**src/rtl/pipe_stage_reg_pkg.sv**
```systemverilog
// Shared definitions for pipe_stage_reg: exception cause codes and entry-record widths.
package pipe_stage_reg_pkg;

    localparam int CAUSE_W = 5;

    typedef logic [CAUSE_W-1:0] exc_cause_t;

    localparam exc_cause_t EXC_CAUSE_NONE = 5'd0;
    localparam exc_cause_t EXC_CAUSE_ADEL = 5'd4;
    localparam exc_cause_t EXC_CAUSE_ADES = 5'd5;

    // Entry record is {data, cause, delay-slot}; this is the width beyond the payload.
    localparam int ENTRY_TAG_W = CAUSE_W + 1;

endpackage

```
**src/rtl/pipe_stage_reg_if.sv**
```systemverilog
// Handshake/payload bundle between pipeline stages; the stage register binds to the slave modport.
interface pipe_stage_reg_if #(
    parameter int WIDTH = 64
);
    import pipe_stage_reg_pkg::*;

    logic             i_valid;
    logic             o_ready;
    logic [WIDTH-1:0] i_data;
    exc_cause_t       i_except_cause;
    logic             i_bad_addr;
    logic             i_dmem_we;
    logic             i_prev_is_branch;
    logic             i_flush;
    logic             o_valid;
    logic             i_ready;
    logic [WIDTH-1:0] o_data;
    exc_cause_t       o_except_cause;
    logic             o_in_delay_slot;

    // Environment side: drives upstream payload and downstream ready.
    modport master (
        output i_valid, i_data, i_except_cause, i_bad_addr, i_dmem_we,
               i_prev_is_branch, i_flush, i_ready,
        input  o_ready, o_valid, o_data, o_except_cause, o_in_delay_slot
    );

    modport slave (
        input  i_valid, i_data, i_except_cause, i_bad_addr, i_dmem_we,
               i_prev_is_branch, i_flush, i_ready,
        output o_ready, o_valid, o_data, o_except_cause, o_in_delay_slot
    );

endinterface

```
**src/rtl/pipe_skid_buf.sv**
```systemverilog
// Two-entry (main + skid) FIFO-ordered buffer for pipe_stage_reg.
// Only exists when PIPE_STAGE_SKID_EN is defined.
`ifdef PIPE_STAGE_SKID_EN
module pipe_skid_buf #(
    parameter int           W           = 70,
    parameter logic [W-1:0] RESET_ENTRY = '0
) (
    input  logic         clk,
    input  logic         resetn,
    input  logic         i_push,
    input  logic [W-1:0] i_entry,
    input  logic         i_pop_rdy,
    input  logic         i_flush,
    input  logic [W-1:0] i_flush_entry,
    output logic         o_vld,
    output logic [W-1:0] o_entry,
    output logic         o_full
);

    logic         r_main_vld_p1;
    logic [W-1:0] r_main_p1;
    logic         r_skid_vld_p1;
    logic [W-1:0] r_skid_p1;
    logic         w_main_free;

    assign w_main_free = !r_main_vld_p1 || i_pop_rdy;

    always_ff @(posedge clk or negedge resetn) begin
        if (!resetn) begin
            r_main_vld_p1 <= 1'b0;
            r_main_p1     <= RESET_ENTRY;
            r_skid_vld_p1 <= 1'b0;
            r_skid_p1     <= RESET_ENTRY;
        end else if (i_flush) begin
            r_main_vld_p1 <= 1'b0;
            r_main_p1     <= i_flush_entry;
            r_skid_vld_p1 <= 1'b0;
        end else if (w_main_free) begin
            // Skid entry is older than anything arriving now, so it moves up first.
            if (r_skid_vld_p1) begin
                r_main_p1     <= r_skid_p1;
                r_main_vld_p1 <= 1'b1;
                r_skid_vld_p1 <= 1'b0;
            end else if (i_push) begin
                r_main_p1     <= i_entry;
                r_main_vld_p1 <= 1'b1;
            end else begin
                r_main_vld_p1 <= 1'b0;
            end
        end else if (i_push) begin
            r_skid_p1     <= i_entry;
            r_skid_vld_p1 <= 1'b1;
        end
    end

    assign o_vld   = r_main_vld_p1;
    assign o_entry = r_main_p1;
    assign o_full  = r_skid_vld_p1;

endmodule
`endif

```
**src/rtl/pipe_stage_reg.sv**
```systemverilog
// Handshaked pipeline stage register with flush-to-bubble, cause merging and delay-slot tag.
// Define PIPE_STAGE_SKID_EN to add a skid entry and register o_ready.
module pipe_stage_reg
    import pipe_stage_reg_pkg::*;
#(
    parameter int               WIDTH     = 64,
    parameter logic [WIDTH-1:0] RESET_VAL = {WIDTH{1'b0}},
    parameter logic [WIDTH-1:0] CTRL_MASK = {WIDTH{1'b0}}
) (
    input  logic             clk,
    input  logic             resetn,
    pipe_stage_reg_if.slave  bus
);

    localparam int EW = WIDTH + ENTRY_TAG_W;
    localparam logic [EW-1:0] RESET_ENTRY = {RESET_VAL, EXC_CAUSE_NONE, 1'b0};

    function automatic exc_cause_t merge_cause(input logic bad_addr, input logic dmem_we,
                                               input exc_cause_t cause);
        if (bad_addr) return dmem_we ? EXC_CAUSE_ADES : EXC_CAUSE_ADEL;
        return cause;
    endfunction

    logic             w_xfer_in;
    logic [EW-1:0]    w_entry_in;
    logic             w_main_vld;
    logic [EW-1:0]    w_main;
    logic [WIDTH-1:0] w_main_data;
    logic [EW-1:0]    w_flush_entry;

    assign w_xfer_in   = bus.i_valid && bus.o_ready;
    assign w_entry_in  = {bus.i_data,
                          merge_cause(bus.i_bad_addr, bus.i_dmem_we, bus.i_except_cause),
                          bus.i_prev_is_branch};
    assign w_main_data = w_main[EW-1 -: WIDTH];
    // Flush resets control bits only; data bits keep their last value.
    assign w_flush_entry = {(w_main_data & ~CTRL_MASK) | (RESET_VAL & CTRL_MASK),
                            EXC_CAUSE_NONE, 1'b0};

`ifdef PIPE_STAGE_SKID_EN
    logic w_skid_full;

    pipe_skid_buf #(
        .W           (EW),
        .RESET_ENTRY (RESET_ENTRY)
    ) u_skid (
        .clk           (clk),
        .resetn        (resetn),
        .i_push        (w_xfer_in),
        .i_entry       (w_entry_in),
        .i_pop_rdy     (bus.i_ready),
        .i_flush       (bus.i_flush),
        .i_flush_entry (w_flush_entry),
        .o_vld         (w_main_vld),
        .o_entry       (w_main),
        .o_full        (w_skid_full)
    );

    // Ready comes from the skid register; flush forces it so the killed input is consumed.
    assign bus.o_ready = !w_skid_full || bus.i_flush;
`else
    logic          r_vld_p1;
    logic [EW-1:0] r_entry_p1;

    assign bus.o_ready = bus.i_ready || !r_vld_p1 || bus.i_flush;

    // Stage p0 -> p1: capture, drain or flush.
    always_ff @(posedge clk or negedge resetn) begin
        if (!resetn) begin
            r_vld_p1   <= 1'b0;
            r_entry_p1 <= RESET_ENTRY;
        end else if (bus.i_flush) begin
            r_vld_p1   <= 1'b0;
            r_entry_p1 <= w_flush_entry;
        end else if (w_xfer_in) begin
            r_vld_p1   <= 1'b1;
            r_entry_p1 <= w_entry_in;
        end else if (r_vld_p1 && bus.i_ready) begin
            r_vld_p1   <= 1'b0;
        end
    end

    assign w_main_vld = r_vld_p1;
    assign w_main     = r_entry_p1;
`endif

    assign bus.o_valid = w_main_vld;
    assign {bus.o_data, bus.o_except_cause, bus.o_in_delay_slot} = w_main;

endmodule
```
**src/flat_wrapper.sv**
```systemverilog
// flat-port wrapper written by rule: the top's interface ports become plain ports
module pipe_stage_reg_flat import pipe_stage_reg_pkg::*;
#(
    parameter int               WIDTH     = 64,
    parameter logic [WIDTH-1:0] RESET_VAL = {WIDTH{1'b0}},
    parameter logic [WIDTH-1:0] CTRL_MASK = {WIDTH{1'b0}}
)
  (clk, resetn, bus_i_valid, bus_i_data, bus_i_except_cause, bus_i_bad_addr, bus_i_dmem_we, bus_i_prev_is_branch, bus_i_flush, bus_i_ready, bus_o_ready, bus_o_valid, bus_o_data, bus_o_except_cause, bus_o_in_delay_slot);
  pipe_stage_reg_if #(.WIDTH(WIDTH)) bus_i ();
  input  logic clk;
  input  logic resetn;
  input wire logic [$bits(bus_i.i_valid)-1:0] bus_i_valid;
  input wire logic [$bits(bus_i.i_data)-1:0] bus_i_data;
  input wire logic [$bits(bus_i.i_except_cause)-1:0] bus_i_except_cause;
  input wire logic [$bits(bus_i.i_bad_addr)-1:0] bus_i_bad_addr;
  input wire logic [$bits(bus_i.i_dmem_we)-1:0] bus_i_dmem_we;
  input wire logic [$bits(bus_i.i_prev_is_branch)-1:0] bus_i_prev_is_branch;
  input wire logic [$bits(bus_i.i_flush)-1:0] bus_i_flush;
  input wire logic [$bits(bus_i.i_ready)-1:0] bus_i_ready;
  output wire logic [$bits(bus_i.o_ready)-1:0] bus_o_ready;
  output wire logic [$bits(bus_i.o_valid)-1:0] bus_o_valid;
  output wire logic [$bits(bus_i.o_data)-1:0] bus_o_data;
  output wire logic [$bits(bus_i.o_except_cause)-1:0] bus_o_except_cause;
  output wire logic [$bits(bus_i.o_in_delay_slot)-1:0] bus_o_in_delay_slot;
  assign bus_i.i_valid = bus_i_valid;
  assign bus_i.i_data = bus_i_data;
  assign bus_i.i_except_cause = bus_i_except_cause;
  assign bus_i.i_bad_addr = bus_i_bad_addr;
  assign bus_i.i_dmem_we = bus_i_dmem_we;
  assign bus_i.i_prev_is_branch = bus_i_prev_is_branch;
  assign bus_i.i_flush = bus_i_flush;
  assign bus_i.i_ready = bus_i_ready;
  assign bus_o_ready = bus_i.o_ready;
  assign bus_o_valid = bus_i.o_valid;
  assign bus_o_data = bus_i.o_data;
  assign bus_o_except_cause = bus_i.o_except_cause;
  assign bus_o_in_delay_slot = bus_i.o_in_delay_slot;
  pipe_stage_reg #(.WIDTH(WIDTH), .RESET_VAL(RESET_VAL), .CTRL_MASK(CTRL_MASK)) u_core (.clk(clk), .resetn(resetn), .bus(bus_i));
endmodule
```
**config.mk**
```make
export PLATFORM = asap7
export DESIGN_NAME = pipe_stage_reg_flat
export DESIGN_NICKNAME = d
export VERILOG_FILES = /design/src/rtl/pipe_stage_reg_pkg.sv /design/src/rtl/pipe_stage_reg_if.sv /design/src/rtl/pipe_skid_buf.sv /design/src/rtl/pipe_stage_reg.sv /design/src/flat_wrapper.sv
export SDC_FILE = /design/constraint.sdc
export NUM_CORES = 1
export LEC_CHECK = 0
export ABC_AREA = 1
export ABC_CLOCK_PERIOD_IN_PS = 495
export BUFFER_PORTS_ARGS = -buffer_cell BUFx2_ASAP7_75t_R
export CAP_MARGIN = 20
export CORE_MARGIN = 1.5
export CORE_UTILIZATION = 57
export CORNER = TC
export CTS_BUF_LIST = BUFx4_ASAP7_75t_R
export CTS_CLUSTER_DIAMETER = 10
export DETAILED_ROUTE_END_ITERATION = 6
export HOLD_SLACK_MARGIN = 3.0
export PLACE_DENSITY = 0.88
export SYNTH_ARGS = -nofsm -noshare
export SYNTH_HDL_FRONTEND = slang
export SYNTH_SLANG_ARGS = --single-unit
```
**constraint.sdc**
```tcl
# times in ps, capacitances in fF
create_clock -name clk -period 495 [get_ports clk]
set_input_delay 0 -clock clk [delete_from_list [all_inputs] [get_ports clk]]
set_output_delay 0 -clock clk [all_outputs]
set_load 0.5 [all_outputs]
```
# Word-level counts from Yosys, hierarchy flattened
# Index checks and enable logic that the tools add are counted.
# totals
register_bits	71
latchBits	0
ramBits	0
mem_bits_ro	0
input_bits	77
wordCells	21
memories	0
# classes
add_sub_neg	0
mul	0
div	0
magnitude_cmp	0
n_eq_ne	0
n_shift	0
muxes	9
n_bitwise	1
n_reduce_logical	8
# ops
op	count
two-way mux 6 bit	2
two-way mux 5 bit	2
two-way mux 1 bit	5
nonzero test 3 bit	1
logical AND 1 bit	2
logical OR 1 bit	2
AND reduction 2 bit	1
nonzero test 2 bit	1
logical NOT 1 bit	1
inverter 1 bit	1

# Logic depth before layout (Yosys ltp)
# Gate-level depths: netlist of the first run.
# logic_depth
ltp_word	6
mapped_depth	7
mapped_depth_nobuf	5

# Least setup slack after synthesis of the first run
# OpenSTA, ideal clock, no wires.
# synth_timing
path_kind	register to register
startpoint	register u_core.r_vld_p1 (netlist: u_core.bus.o_valid)
endpoint	register u_core.r_entry_p1[47]
setup_time_ps	21.7
arrival_ps	201.7
t_required_ps	473.3
slack_ps	271.6
path_stages_with_launch	6
path_buffers	2
period_less_slack_ps	223.4
cell_sequence	DFFASRHQNx1 NOR2x2 BUFx3 BUFx2 OAI21x1 NAND2x2
# synth_via
elab_chain_cells	5
# synth_rtl
item	line_no	rtl
start, declared	pipe_stage_reg.sv:62	logic r_vld_p1;
start signal, assigned	pipe_stage_reg.sv:70	r_vld_p1 <= 1'b0;
start signal, assigned	pipe_stage_reg.sv:73	r_vld_p1 <= 1'b0;
start signal, assigned	pipe_stage_reg.sv:76	r_vld_p1 <= 1'b1;
logical NOT 1 bit	pipe_stage_reg.sv:65	assign bus.o_ready = bus.i_ready || !r_vld_p1 || bus.i_flush;
logical OR 1 bit (2 in series)	pipe_stage_reg.sv:65	
logical AND 1 bit	pipe_stage_reg.sv:31	assign w_xfer_in = bus.i_valid && bus.o_ready;
AND reduction 2 bit (no line)	-	
end signal, assigned	pipe_stage_reg.sv:74	r_entry_p1 <= w_flush_entry;
end signal, assigned	pipe_stage_reg.sv:77	r_entry_p1 <= w_entry_in;
end, declared	pipe_stage_reg.sv:63	logic [EW-1:0] r_entry_p1;
# Every way passes these cells.
# A chain may end at the register's enable or synchronous reset.

# Worst setup path in the final report of the first run
# layout_timing
startpoint	register u_core.r_vld_p1 (netlist: u_core.bus.o_valid)
endpoint	register u_core.r_entry_p1[5]
# layout_via
elab_chain_cells	5
# layout_rtl
item	line_no
logical NOT 1 bit	pipe_stage_reg.sv:65
logical OR 1 bit (2 in series)	pipe_stage_reg.sv:65
logical AND 1 bit	pipe_stage_reg.sv:31
nonzero test 2 bit (no line)	-
# Every way passes these cells.

==> impl_metrics.csv, run 1 <==
group,metric,value,unit
timing,rsz0062_at_grt,"no",
layout,multi_input_area,24.5,um2
power_and_ir_drop,leakagePower,0.0643,uW
power_and_ir_drop,switchingPower,163,uW
setup_path,reg2reg_slack,177,ps
layout,final_cell_mix,"BUFx2, NAND2x1, INVx1",
setup_path,reg2reg_to,"u_core.r_entry_p1[5]",
floorplanning,dieArea,169,um2
clock_network,cts_resized,0,
logic_synthesis,synth.avg_cell_area,0.146,um2
power_and_ir_drop,switching_share,36.2,%
timing,setup_tns,0,ps
setup_path,reg2reg_depth,7,
clock_network,cts_tree,"done",
timing,setup-violations-final,0,
layout,nFillCells,281,
timing,worstMarginPinSlew,179,ps
setup_path,cp.arrival,364,ps
logic_synthesis,synthAdderAreaFrac,0,%
logic_synthesis,ys_warn_count,1,
setup_path,cp-end-kind,"flip-flop",
timing,maxSlewHeadroom,44.1,%
logic_synthesis,synthesis.area,56.9,um2
drt,wl_m3,985,um
layout,finalNonFillerCells,906,
setup_path,cp-start-kind,"flip-flop",
global_route,grt_pass1_wl,2260,um
clock_network,clock_sinks,71,
placed_design,io_buffer_count,148,
logic_synthesis,synth-compound-area-share,13.7,%
run,maxCapViolCount,0,
drt,drt_wl_total,1840,um
global_route,grt_max_degree,67,
global_route,grt_pass1_vias,4680,
setup_path,path_class,"flip-flop to flip-flop",
setup_path,crit-reg2reg-launch,"u_core.bus.o_valid",
layout,seq_area,26.9,um2
logic_synthesis,ys_types,16,
logic_synthesis,synth_comb_area_leader,"simple AND/OR/NAND/NOR gates",
placed_design,finalWeightedCongestion,0.545,
layout,layout-drive-gt1-share,53.0,%
global_route,grt-ovfl-total,0,
layout,final_common_cell,"BUFx2",
clock_network,ctsLongestPathBuffers,2,
floorplanning,die_y,13.0,um
timing,min_period_over_period,64.3,%
floorplanning,io_pins,149,
drt,drt_drc_violations_left,0,
clock_network,cts_inserted_buffers,9,
layout,num-nets-final,906,
placed_design,dpl.hpwl,918,um
power_and_ir_drop,pwr-share-seq,38.1,%
power_and_ir_drop,vdd_ir_drop_max,2530,uV
drt,vias_per_cell,6.01,
power_and_ir_drop,clkPwrFrac,23.8,%
logic_synthesis,synthesis.instances,391,
logic_synthesis,synth_seq_cells,71,
drt,drt_iter0_drc,202,
worst_hold_path,hold_path_class,"input port to asynchronous set/reset pin",
floorplanning,fp-row-count,36,
power_and_ir_drop,p_int,288,uW
timing,slew_viol_final,0,
placed_design,dp.cells,665,
logic_synthesis,synth_seq_area_share,47.3,%
timing,fmax,3140,MHz
drt,dr.pass1.iters,4,
floorplanning,die_w,13.0,um
floorplanning,start_util,59.0,%
drt,ant_nets,0,
timing,finClkSkew,3.22,ps
global_route,globalRouteTotalUtil,10.3,%
timing,min_period,318,ps
power_and_ir_drop,powerDensity,5050,mW/mm2
logic_synthesis,yosys.area_share.simple,29.3,%
drt,routedWlPerCell,2.03,um
clock_network,path_clk_slew,25,ps
logic_synthesis,synth-xor-area-share,0,%
power_and_ir_drop,combPwrFrac,38.0,%
setup_path,path_max_fanout,66,
layout,antenna_cells,0,
clock_network,htree_levels,3,
timing,hold_violations,0,
drt,wl_m2,498,um
setup_path,cp.required,540,ps
clock_network,cts-root-buf,"BUFx4",
outcome,status,"completed",
floorplanning,placeableCoreArea,96.6,um2
layout,syn_to_final_growth,56.8,%
clock_network,clock_latency,61,ps
drt,m4WireLength,261,um
drt,vias,5448,
logic make-up after synthesis:
family	Yosys count
compound gates	67
buf+inv	95
flops	71
other cells	1
simple gates	157
critical path, cell delays in order, from the launching register on:
cell and delay [ps]:
DFFASRHQNx1 79, NOR2x2 26, BUFx6f 62, OAI21x1 48, NAND2x1 18, BUFx2 24
NAND2x1 9, BUFx2 21
how the worst max path moves through the flow:
stage,start,endpoint,slack [ps],depth (start not counted)
finish,u_core.bus.o_valid,u_core.r_entry_p1[5],177,7
global route,u_core.bus.o_valid,u_core.r_entry_p1[5],167,7
CTS,u_core.bus.o_valid,bus_o_ready,195,4
detailed placement,u_core.bus.o_valid,u_core.r_entry_p1[26],228,5
global placement,u_core.bus.o_valid,u_core.r_entry_p1[34],235,5
floorplan,u_core.bus.o_valid,u_core.r_entry_p1[47],272,5
power groups by stage:
stage          Clock, uW  Combinational (uW)  Sequential, uW
2_1_floorplan          0                87.8             174
5_1_grt              112                 180             173
6_report             108                 172             172
3_3_place_gp           0                 135             174
3_5_place_dp           0                 137             175
4_1_cts              105                 155             171
cells in the mapped netlist (all sizes together):
master     number  area [um2]
AND2            3       0.262
BUF            21        2.22
DFFASRHQN      71        26.9
INV            74        3.28
NAND2         144        15.0
NAND3           6       0.962
NOR2            3       0.379
OAI21          67        7.81
OR2             1      0.0875
TIEHI           1      0.0437
metal layers:
layer / part of all wire [%] / global-route usage (%)
M2: 27 / 21.3
M3: 54 / 21.1
M4: 14 / 4.76
M5: 5.1 / 3.38
M6: 0 / 0
M7: 0 / 0
final cells by class:
type	count	share of cell area [%]
repair buffers	378	31.3
multi-input cells	224	27.4
tie cells	71	3.48
well taps	72	2.35
inverters	74	3.67
flip-flops and latches	71	30.1
clock inverters	4	0.294
clock buffers	12	1.37
timing repair:
action	in CTS	in global routing
hold buffers	139	85
setup buffers	0	0
endpoints found under the hold margin	106	61
state kept, by name, summed over array words and instances, names as in the netlist:
register            flops
u_core.bus.o_valid      1
u_core.r_entry_p1      70
metrics by stage:
step | hold WS (ps) | util, % | setup WS (ps) | power [uW] | area, um2
after CTS | -42.3 | 85.7 | 195 | 431 | 82.8
final | 0.357 | 92.5 | 177 | 451 | 89.3
after global placement | 24.1 | 73.7 | 235 | 310 | 71.2
after global routing | 3.74 | 92.5 | 167 | 465 | 89.3
after detailed placement | 24.5 | 73.7 | 228 | 312 | 71.2
after floorplan | -21.2 | - | 272 | 262 | 60.0
Power figures use the tool's default switching activity.
==> inputs of run 2 (changes only) <==
--- a/config.mk
+++ b/config.mk
@@ -6,17 +6,17 @@
 export NUM_CORES = 1
 export LEC_CHECK = 0
 export ABC_AREA = 1
-export ABC_CLOCK_PERIOD_IN_PS = 495
+export ABC_CLOCK_PERIOD_IN_PS = 280
 export BUFFER_PORTS_ARGS = -buffer_cell BUFx2_ASAP7_75t_R
 export CAP_MARGIN = 20
 export CORE_MARGIN = 1.5
-export CORE_UTILIZATION = 57
+export CORE_UTILIZATION = 48
 export CORNER = TC
 export CTS_BUF_LIST = BUFx4_ASAP7_75t_R
 export CTS_CLUSTER_DIAMETER = 10
 export DETAILED_ROUTE_END_ITERATION = 6
 export HOLD_SLACK_MARGIN = 3.0
-export PLACE_DENSITY = 0.88
+export PLACE_DENSITY = 0.79
 export SYNTH_ARGS = -nofsm -noshare
 export SYNTH_HDL_FRONTEND = slang
 export SYNTH_SLANG_ARGS = --single-unit
==> constraint.sdc (replaced) <==
# times in ps, capacitances in fF
create_clock -name clk -period 280 [get_ports clk]
set_input_delay 0 -clock clk [delete_from_list [all_inputs] [get_ports clk]]
set_output_delay 0 -clock clk [all_outputs]
set_load 0.5 [all_outputs]
==> impl_metrics.csv, run 2 (synthesis results as in run 1) <==
group,metric,value,unit
outcome,status,"completed",
placed_design,finalWeightedCongestion,0.525,
setup_path,path_class,"flip-flop to flip-flop",
layout,layout-drive-gt1-share,53.3,%
floorplanning,fp-row-count,39,
setup_path,path_max_fanout,66,
clock_network,cts-root-buf,"BUFx4",
timing,setup-violations-final,0,
layout,final_common_cell,"BUFx2",
timing,hold-worst-slack,5.63,ps
clock_network,htree_levels,3,
drt,drt_iter0_drc,56,
run,maxCapViolCount,0,
timing,hold_violations,0,
drt,dr.pass1.iters,4,
layout,syn_to_final_growth,58.2,%
placed_design,dpl.hpwl,917,um
floorplanning,dieArea,193,um2
floorplanning,io_pins,149,
setup_path,cp-start-kind,"flip-flop",
layout,nFillCells,513,
clock_network,clock_latency,62,ps
floorplanning,die_w,13.9,um
worst_hold_path,hold_path_class,"input port to flip-flop",
global_route,top_usage_layer,"M2",
power_and_ir_drop,powerDensity,8610,mW/mm2
timing,slew_viol_final,0,
floorplanning,die_y,13.9,um
floorplanning,start_util,49.8,%
layout,top_register,"u_core.r_entry_p1",
drt,drt_drc_violations_left,0,
placed_design,pre_cts_slack,50.6,ps
setup_path,reg2reg_depth,7,
setup_path,slowest_delay,76,ps
global_route,grt_pass1_wl,2220,um
power_and_ir_drop,vdd_ir_drop_max,5580,uV
timing,min_period_over_period,98.7,%
drt,m4WireLength,164,um
global_route,grt-ovfl-total,0,
drt,routedWlPerCell,1.69,um
worst_hold_path,hp-start,"bus_i_data[3]",
global_route,grt_pass1_vias,4543,
drt,wl_m3,804,um
setup_path,cp.required,328,ps
timing,min_period,276,ps
layout,largest_reg_flops,70,
drt,ant_nets,0,
global_route,use_m3,17.7,%
setup_path,cp-end-kind,"flip-flop",
clock_network,ctsLongestPathBuffers,2,
global_route,grtUsagem4,3.17,%
drt,drt_wl_total,1550,um
setup_path,critPathSlowestCell,"DFFASRHQNx1",
power_and_ir_drop,leakagePower,0.0653,uW
timing,worstMarginPinSlew,210,ps
global_route,grt_max_degree,67,
drt,vias_per_cell,5.55,
layout,multi_input_area,24.6,um2
timing,setup_tns,0,ps
layout,final_cell_mix,"BUFx2, NAND2x1, INVx1",
setup_path,crit_chain,"NOR2x2 -> BUFx24 -> OAI21x1 -> NAND2x1 -> BUFx2 -> NAND2x1 -> BUFx2",
layout,antenna_cells,0,
worst_hold_path,min_path_cells,6,
setup_path,cp.arrival,325,ps
timing,finClkSkew,3.59,ps
timing,fmax,3620,MHz
setup_path,critPathLaunch,"u_core.bus.o_valid",
timing,setup_slack,3.77,ps
clock_network,cts_tree,"done",
layout,num-nets-final,910,
drt,wl_m2,496,um
clock_network,postCtsSetupBuffers,0,
clock_network,path_clk_slew,23,ps
global_route,gr-usage-m2,18.7,%
drt,vias,5088,
floorplanning,placeableCoreArea,114,um2
global_route,globalRouteTotalUtil,8.82,%
clock_network,clock_sinks,71,
timing,maxSlewHeadroom,34.5,%
layout,seq_area,26.9,um2
clock_network,cts_inserted_buffers,9,
setup_path,crit-reg2reg-launch,"u_core.bus.o_valid",
placed_design,io_buffer_count,148,
## run 2: changes by cell type in the layout (fill, tap and decap cells not counted), moves of 2 or more
| cell | change |
|---|---|
| BUFx2 | +5 |
| BUFx4 | -2 |
| BUFx3 | -4 |
| BUFx6f | +2 |
| INVx2 | +3 |
## run 2: through the flow
| stage | instances | cell area, um2 | utilization [%] | total power [uW] |
|---|---|---|---|---|
| detailed placement | 671 | 71.9 | 62.9 | 554 |
| floorplan | 461 | 60.0 | - | 462 |
| finish | 916 | 90.1 | 78.8 | 775 |
| CTS | 825 | 83.4 | 73.0 | 753 |
| global route | 916 | 90.1 | 78.8 | 803 |
| global placement | 671 | 71.9 | 62.9 | 550 |
## run 2: cell type report
type | count | share of cell area, %
multi-input cells | 224 | 27.3
clock inverters | 6 | 0.405
inverters | 74 | 3.64
well taps | 78 | 2.53
tie cells | 71 | 3.45
repair buffers | 382 | 31.7
clock buffers | 10 | 1.13
flip-flops and latches | 71 | 29.9
## run 2: repair_timing
action / CTS / global route
hold buffers: 138 / 91
setup endpoints to repair: 0 / 1
hold endpoints to repair: 98 / 28
gates resized for setup: 0 / 1
## run 2: worst paths after layout
kind,end,slack (ps)
max in group asynchronous,u_core.r_entry_p1[21],216
min,u_core.r_entry_p1[9],6
max,u_core.r_entry_p1[4],4
min reg2reg,u_core.r_entry_p1[62],66
max reg2reg,u_core.r_entry_p1[4],4
min in group asynchronous,u_core.r_entry_p1[46],8
## run 2: critical path, delay by kind of cell, from the launching register on
family | cells | cell delay (ps)
compound gates | 1 | 34
simple gates | 3 | 52
flops | 1 | 76
buf+inv | 3 | 85
## run 2: routing by layer
metal  share of wire [%]  vias up
M5                   5.2        0
M6                     0        0
M2                    32     2692
M3                    52      346
M4                    11       84
M1                     -     1966
M7                     0        -
## run 2: power by group
part	internal, uW	switching [uW]
Combinational	141	158
Clock	69.9	105
Sequential	289	13.1
Total	499	276
==> inputs of run 3 (changes only) <==
--- a/config.mk
+++ b/config.mk
@@ -6,17 +6,17 @@
 export NUM_CORES = 1
 export LEC_CHECK = 0
 export ABC_AREA = 1
-export ABC_CLOCK_PERIOD_IN_PS = 280
+export ABC_CLOCK_PERIOD_IN_PS = 340
 export BUFFER_PORTS_ARGS = -buffer_cell BUFx2_ASAP7_75t_R
 export CAP_MARGIN = 20
 export CORE_MARGIN = 1.5
-export CORE_UTILIZATION = 48
+export CORE_UTILIZATION = 57
 export CORNER = TC
 export CTS_BUF_LIST = BUFx4_ASAP7_75t_R
 export CTS_CLUSTER_DIAMETER = 10
 export DETAILED_ROUTE_END_ITERATION = 6
 export HOLD_SLACK_MARGIN = 3.0
-export PLACE_DENSITY = 0.79
+export PLACE_DENSITY = 0.88
 export SYNTH_ARGS = -nofsm -noshare
 export SYNTH_HDL_FRONTEND = slang
 export SYNTH_SLANG_ARGS = --single-unit
==> constraint.sdc (replaced) <==
# times in ps, capacitances in fF
create_clock -name clk -period 340 [get_ports clk]
set_input_delay 0 -clock clk [delete_from_list [all_inputs] [get_ports clk]]
set_output_delay 0 -clock clk [all_outputs]
set_load 0.5 [all_outputs]
==> impl_metrics.csv, run 3 (synthesis results as in run 1) <==
group,metric,value,unit
floorplanning,fp-row-count,36,
floorplanning,placeableCoreArea,96.6,um2
timing,min_period_over_period,91.7,%
placed_design,postPlaceCellArea,71.4,um2
layout,syn_to_final_growth,57.8,%
floorplanning,start_util,59.0,%
drt,vias,5532,
clock_network,cts_tree,"done",
timing,hold_violations,0,
clock_network,clock_sinks,71,
drt,vias_per_cell,6.04,
power_and_ir_drop,vdd_ir_drop_max,3440,uV
power_and_ir_drop,clkPwrFrac,22.7,%
timing,finClkSkew,3.16,ps
clock_network,htree_levels,3,
clock_network,postCtsSetupBuffers,0,
floorplanning,die_y,13.0,um
layout,top_register,"u_core.r_entry_p1",
layout,stdcell_area,89.9,um2
timing,maxSlewHeadroom,44.3,%
layout,layout-drive-gt1-share,53.6,%
drt,drt_drc_violations_left,0,
layout,final_common_cell,"BUFx2",
timing,setup-violations-final,0,
global_route,globalRouteTotalUtil,11.0,%
timing,rsz0062_at_grt,"no",
drt,dr.pass1.iters,4,
layout,nFillCells,280,
power_and_ir_drop,leakagePower,0.0647,uW
timing,slew_viol_final,0,
power_and_ir_drop,pwr-share-seq,38.3,%
clock_network,cts_resized,0,
timing,worstMarginPinSlew,178,ps
layout,num-nets-final,916,
layout,largest_reg_flops,70,
drt,routedWlPerCell,2.09,um
layout,seq_area,26.9,um2
clock_network,cts-root-buf,"BUFx4",
floorplanning,dieArea,169,um2
floorplanning,io_pins,149,
drt,drt_iter0_drc,96,
timing,fmax,3210,MHz
placed_design,finalWeightedCongestion,0.548,
setup_path,path_class,"flip-flop to primary output",
power_and_ir_drop,powerDensity,7310,mW/mm2
global_route,grt_pass1_wl,2340,um
setup_path,critPathSlowestCell,"DFFASRHQNx1",
setup_path,path_max_fanout,66,
setup_path,cp.buffers_inverters,2,
clock_network,ctsLongestPathBuffers,2,
clock_network,path_clk_slew,25,ps
global_route,grt-ovfl-total,0,
run,maxCapViolCount,0,
power_and_ir_drop,switchingPower,247,uW
setup_path,path_delay_family,"buffers and inverters",
setup_path,crit_chain,"NOR2x2 -> BUFx6f -> NAND2x1 -> BUFx2",
timing,min_period,312,ps
setup_path,cp-start-kind,"flip-flop",
worst_hold_path,hold_path_class,"input port to flip-flop",
layout,final_cell_mix,"BUFx2, NAND2x1, INVx1",
global_route,grt_pass1_vias,4749,
setup_path,cp-end-kind,"primary output",
layout,antenna_cells,0,
setup_path,slowest_delay,78,ps
drt,ant_nets,0,
power_and_ir_drop,combPwrFrac,39.0,%
clock_network,cts_inserted_buffers,9,
setup_path,cp.arrival,312,ps
global_route,grt_max_degree,67,
floorplanning,die_w,13.0,um
power_and_ir_drop,switching_share,37.7,%
timing,setup_tns,0,ps
placed_design,io_buffer_count,148,
clock_network,clock_latency,62,ps
setup_path,cp.required,340,ps
power_and_ir_drop,p_int,409,uW
drt,drt_wl_total,1920,um
outcome,status,"completed",
placed_design,dpl.hpwl,910,um
clock_network,postCtsHoldBufs,137,
layout,multi_input_area,24.5,um2
==> run 3: routing by layer <==
layer / wire [um] / track usage (%) / up-vias / part of all wire (%)
M1: - / - / 1978 / -
M2: 520 / 21.3 / 2888 / 27
M3: 1040 / 24.1 / 581 / 54
M4: 292 / 4.88 / 85 / 15
M5: 71 / 3.38 / 0 / 3.7
M6: 0 / 0 / 0 / 0
M7: 0 / 0 / - / 0
==> run 3: stage by stage <==
| stage | utilization, % | power, uW | hold WS, ps | instances | setup WS, ps |
|---|---|---|---|---|---|
| 2_1_floorplan | - | 381 | -21.2 | 461 | 117 |
| 3_3_place_gp | 73.9 | 451 | 24.2 | 665 | 87.7 |
| 3_5_place_dp | 73.9 | 454 | 24.5 | 665 | 79.4 |
| 4_1_cts | 85.7 | 622 | -43.8 | 818 | 42.4 |
| 5_1_grt | 93.1 | 674 | 3.98 | 916 | 20.9 |
| 6_report | 93.1 | 657 | 4.85 | 916 | 28.1 |
==> run 3: cell type report <==
type,instances,share of cell area (%)
timing repair buffer,388,31.8
sequential,71,29.9
multi-input combinational,224,27.3
inverter,74,3.65
tie,71,3.46
tap,72,2.34
clock buffer,9,1.02
clock inverter,7,0.519
==> run 3: worst paths after layout <==
| path | from | to | slack, ps | depth (start not counted) |
|---|---|---|---|---|
| max in group asynchronous | resetn | u_core.r_entry_p1[24] | 263 | 5 |
| min in group asynchronous | resetn | u_core.r_entry_p1[15] | 22 | 6 |
| worst max-delay path | u_core.bus.o_valid | bus_o_ready | 28 | 4 |
| worst max register to register | u_core.bus.o_valid | u_core.r_entry_p1[4] | 33 | 7 |
| worst min register to register | u_core.r_entry_p1[68] | u_core.r_entry_p1[68] | 66 | 3 |
| worst min-delay path | bus_i_data[59] | u_core.r_entry_p1[65] | 5 | 6 |
==> run 3: power by group through the flow <==
stage	Combinational, uW	Sequential [uW]	Clock, uW
floorplan	128	253	0
global placement	197	254	0
detailed placement	200	254	0
CTS	227	249	145
global route	267	253	154
finish	256	251	149
==> run 3: worst register-to-register path: stages (launching register included) <==
cell         delay (ps)
DFFASRHQNx1          78
NOR2x2               26
BUFx6f               60
OAI21x1              56
NAND2x1              15
BUFx2                23
NAND2x1              11
BUFx2                21
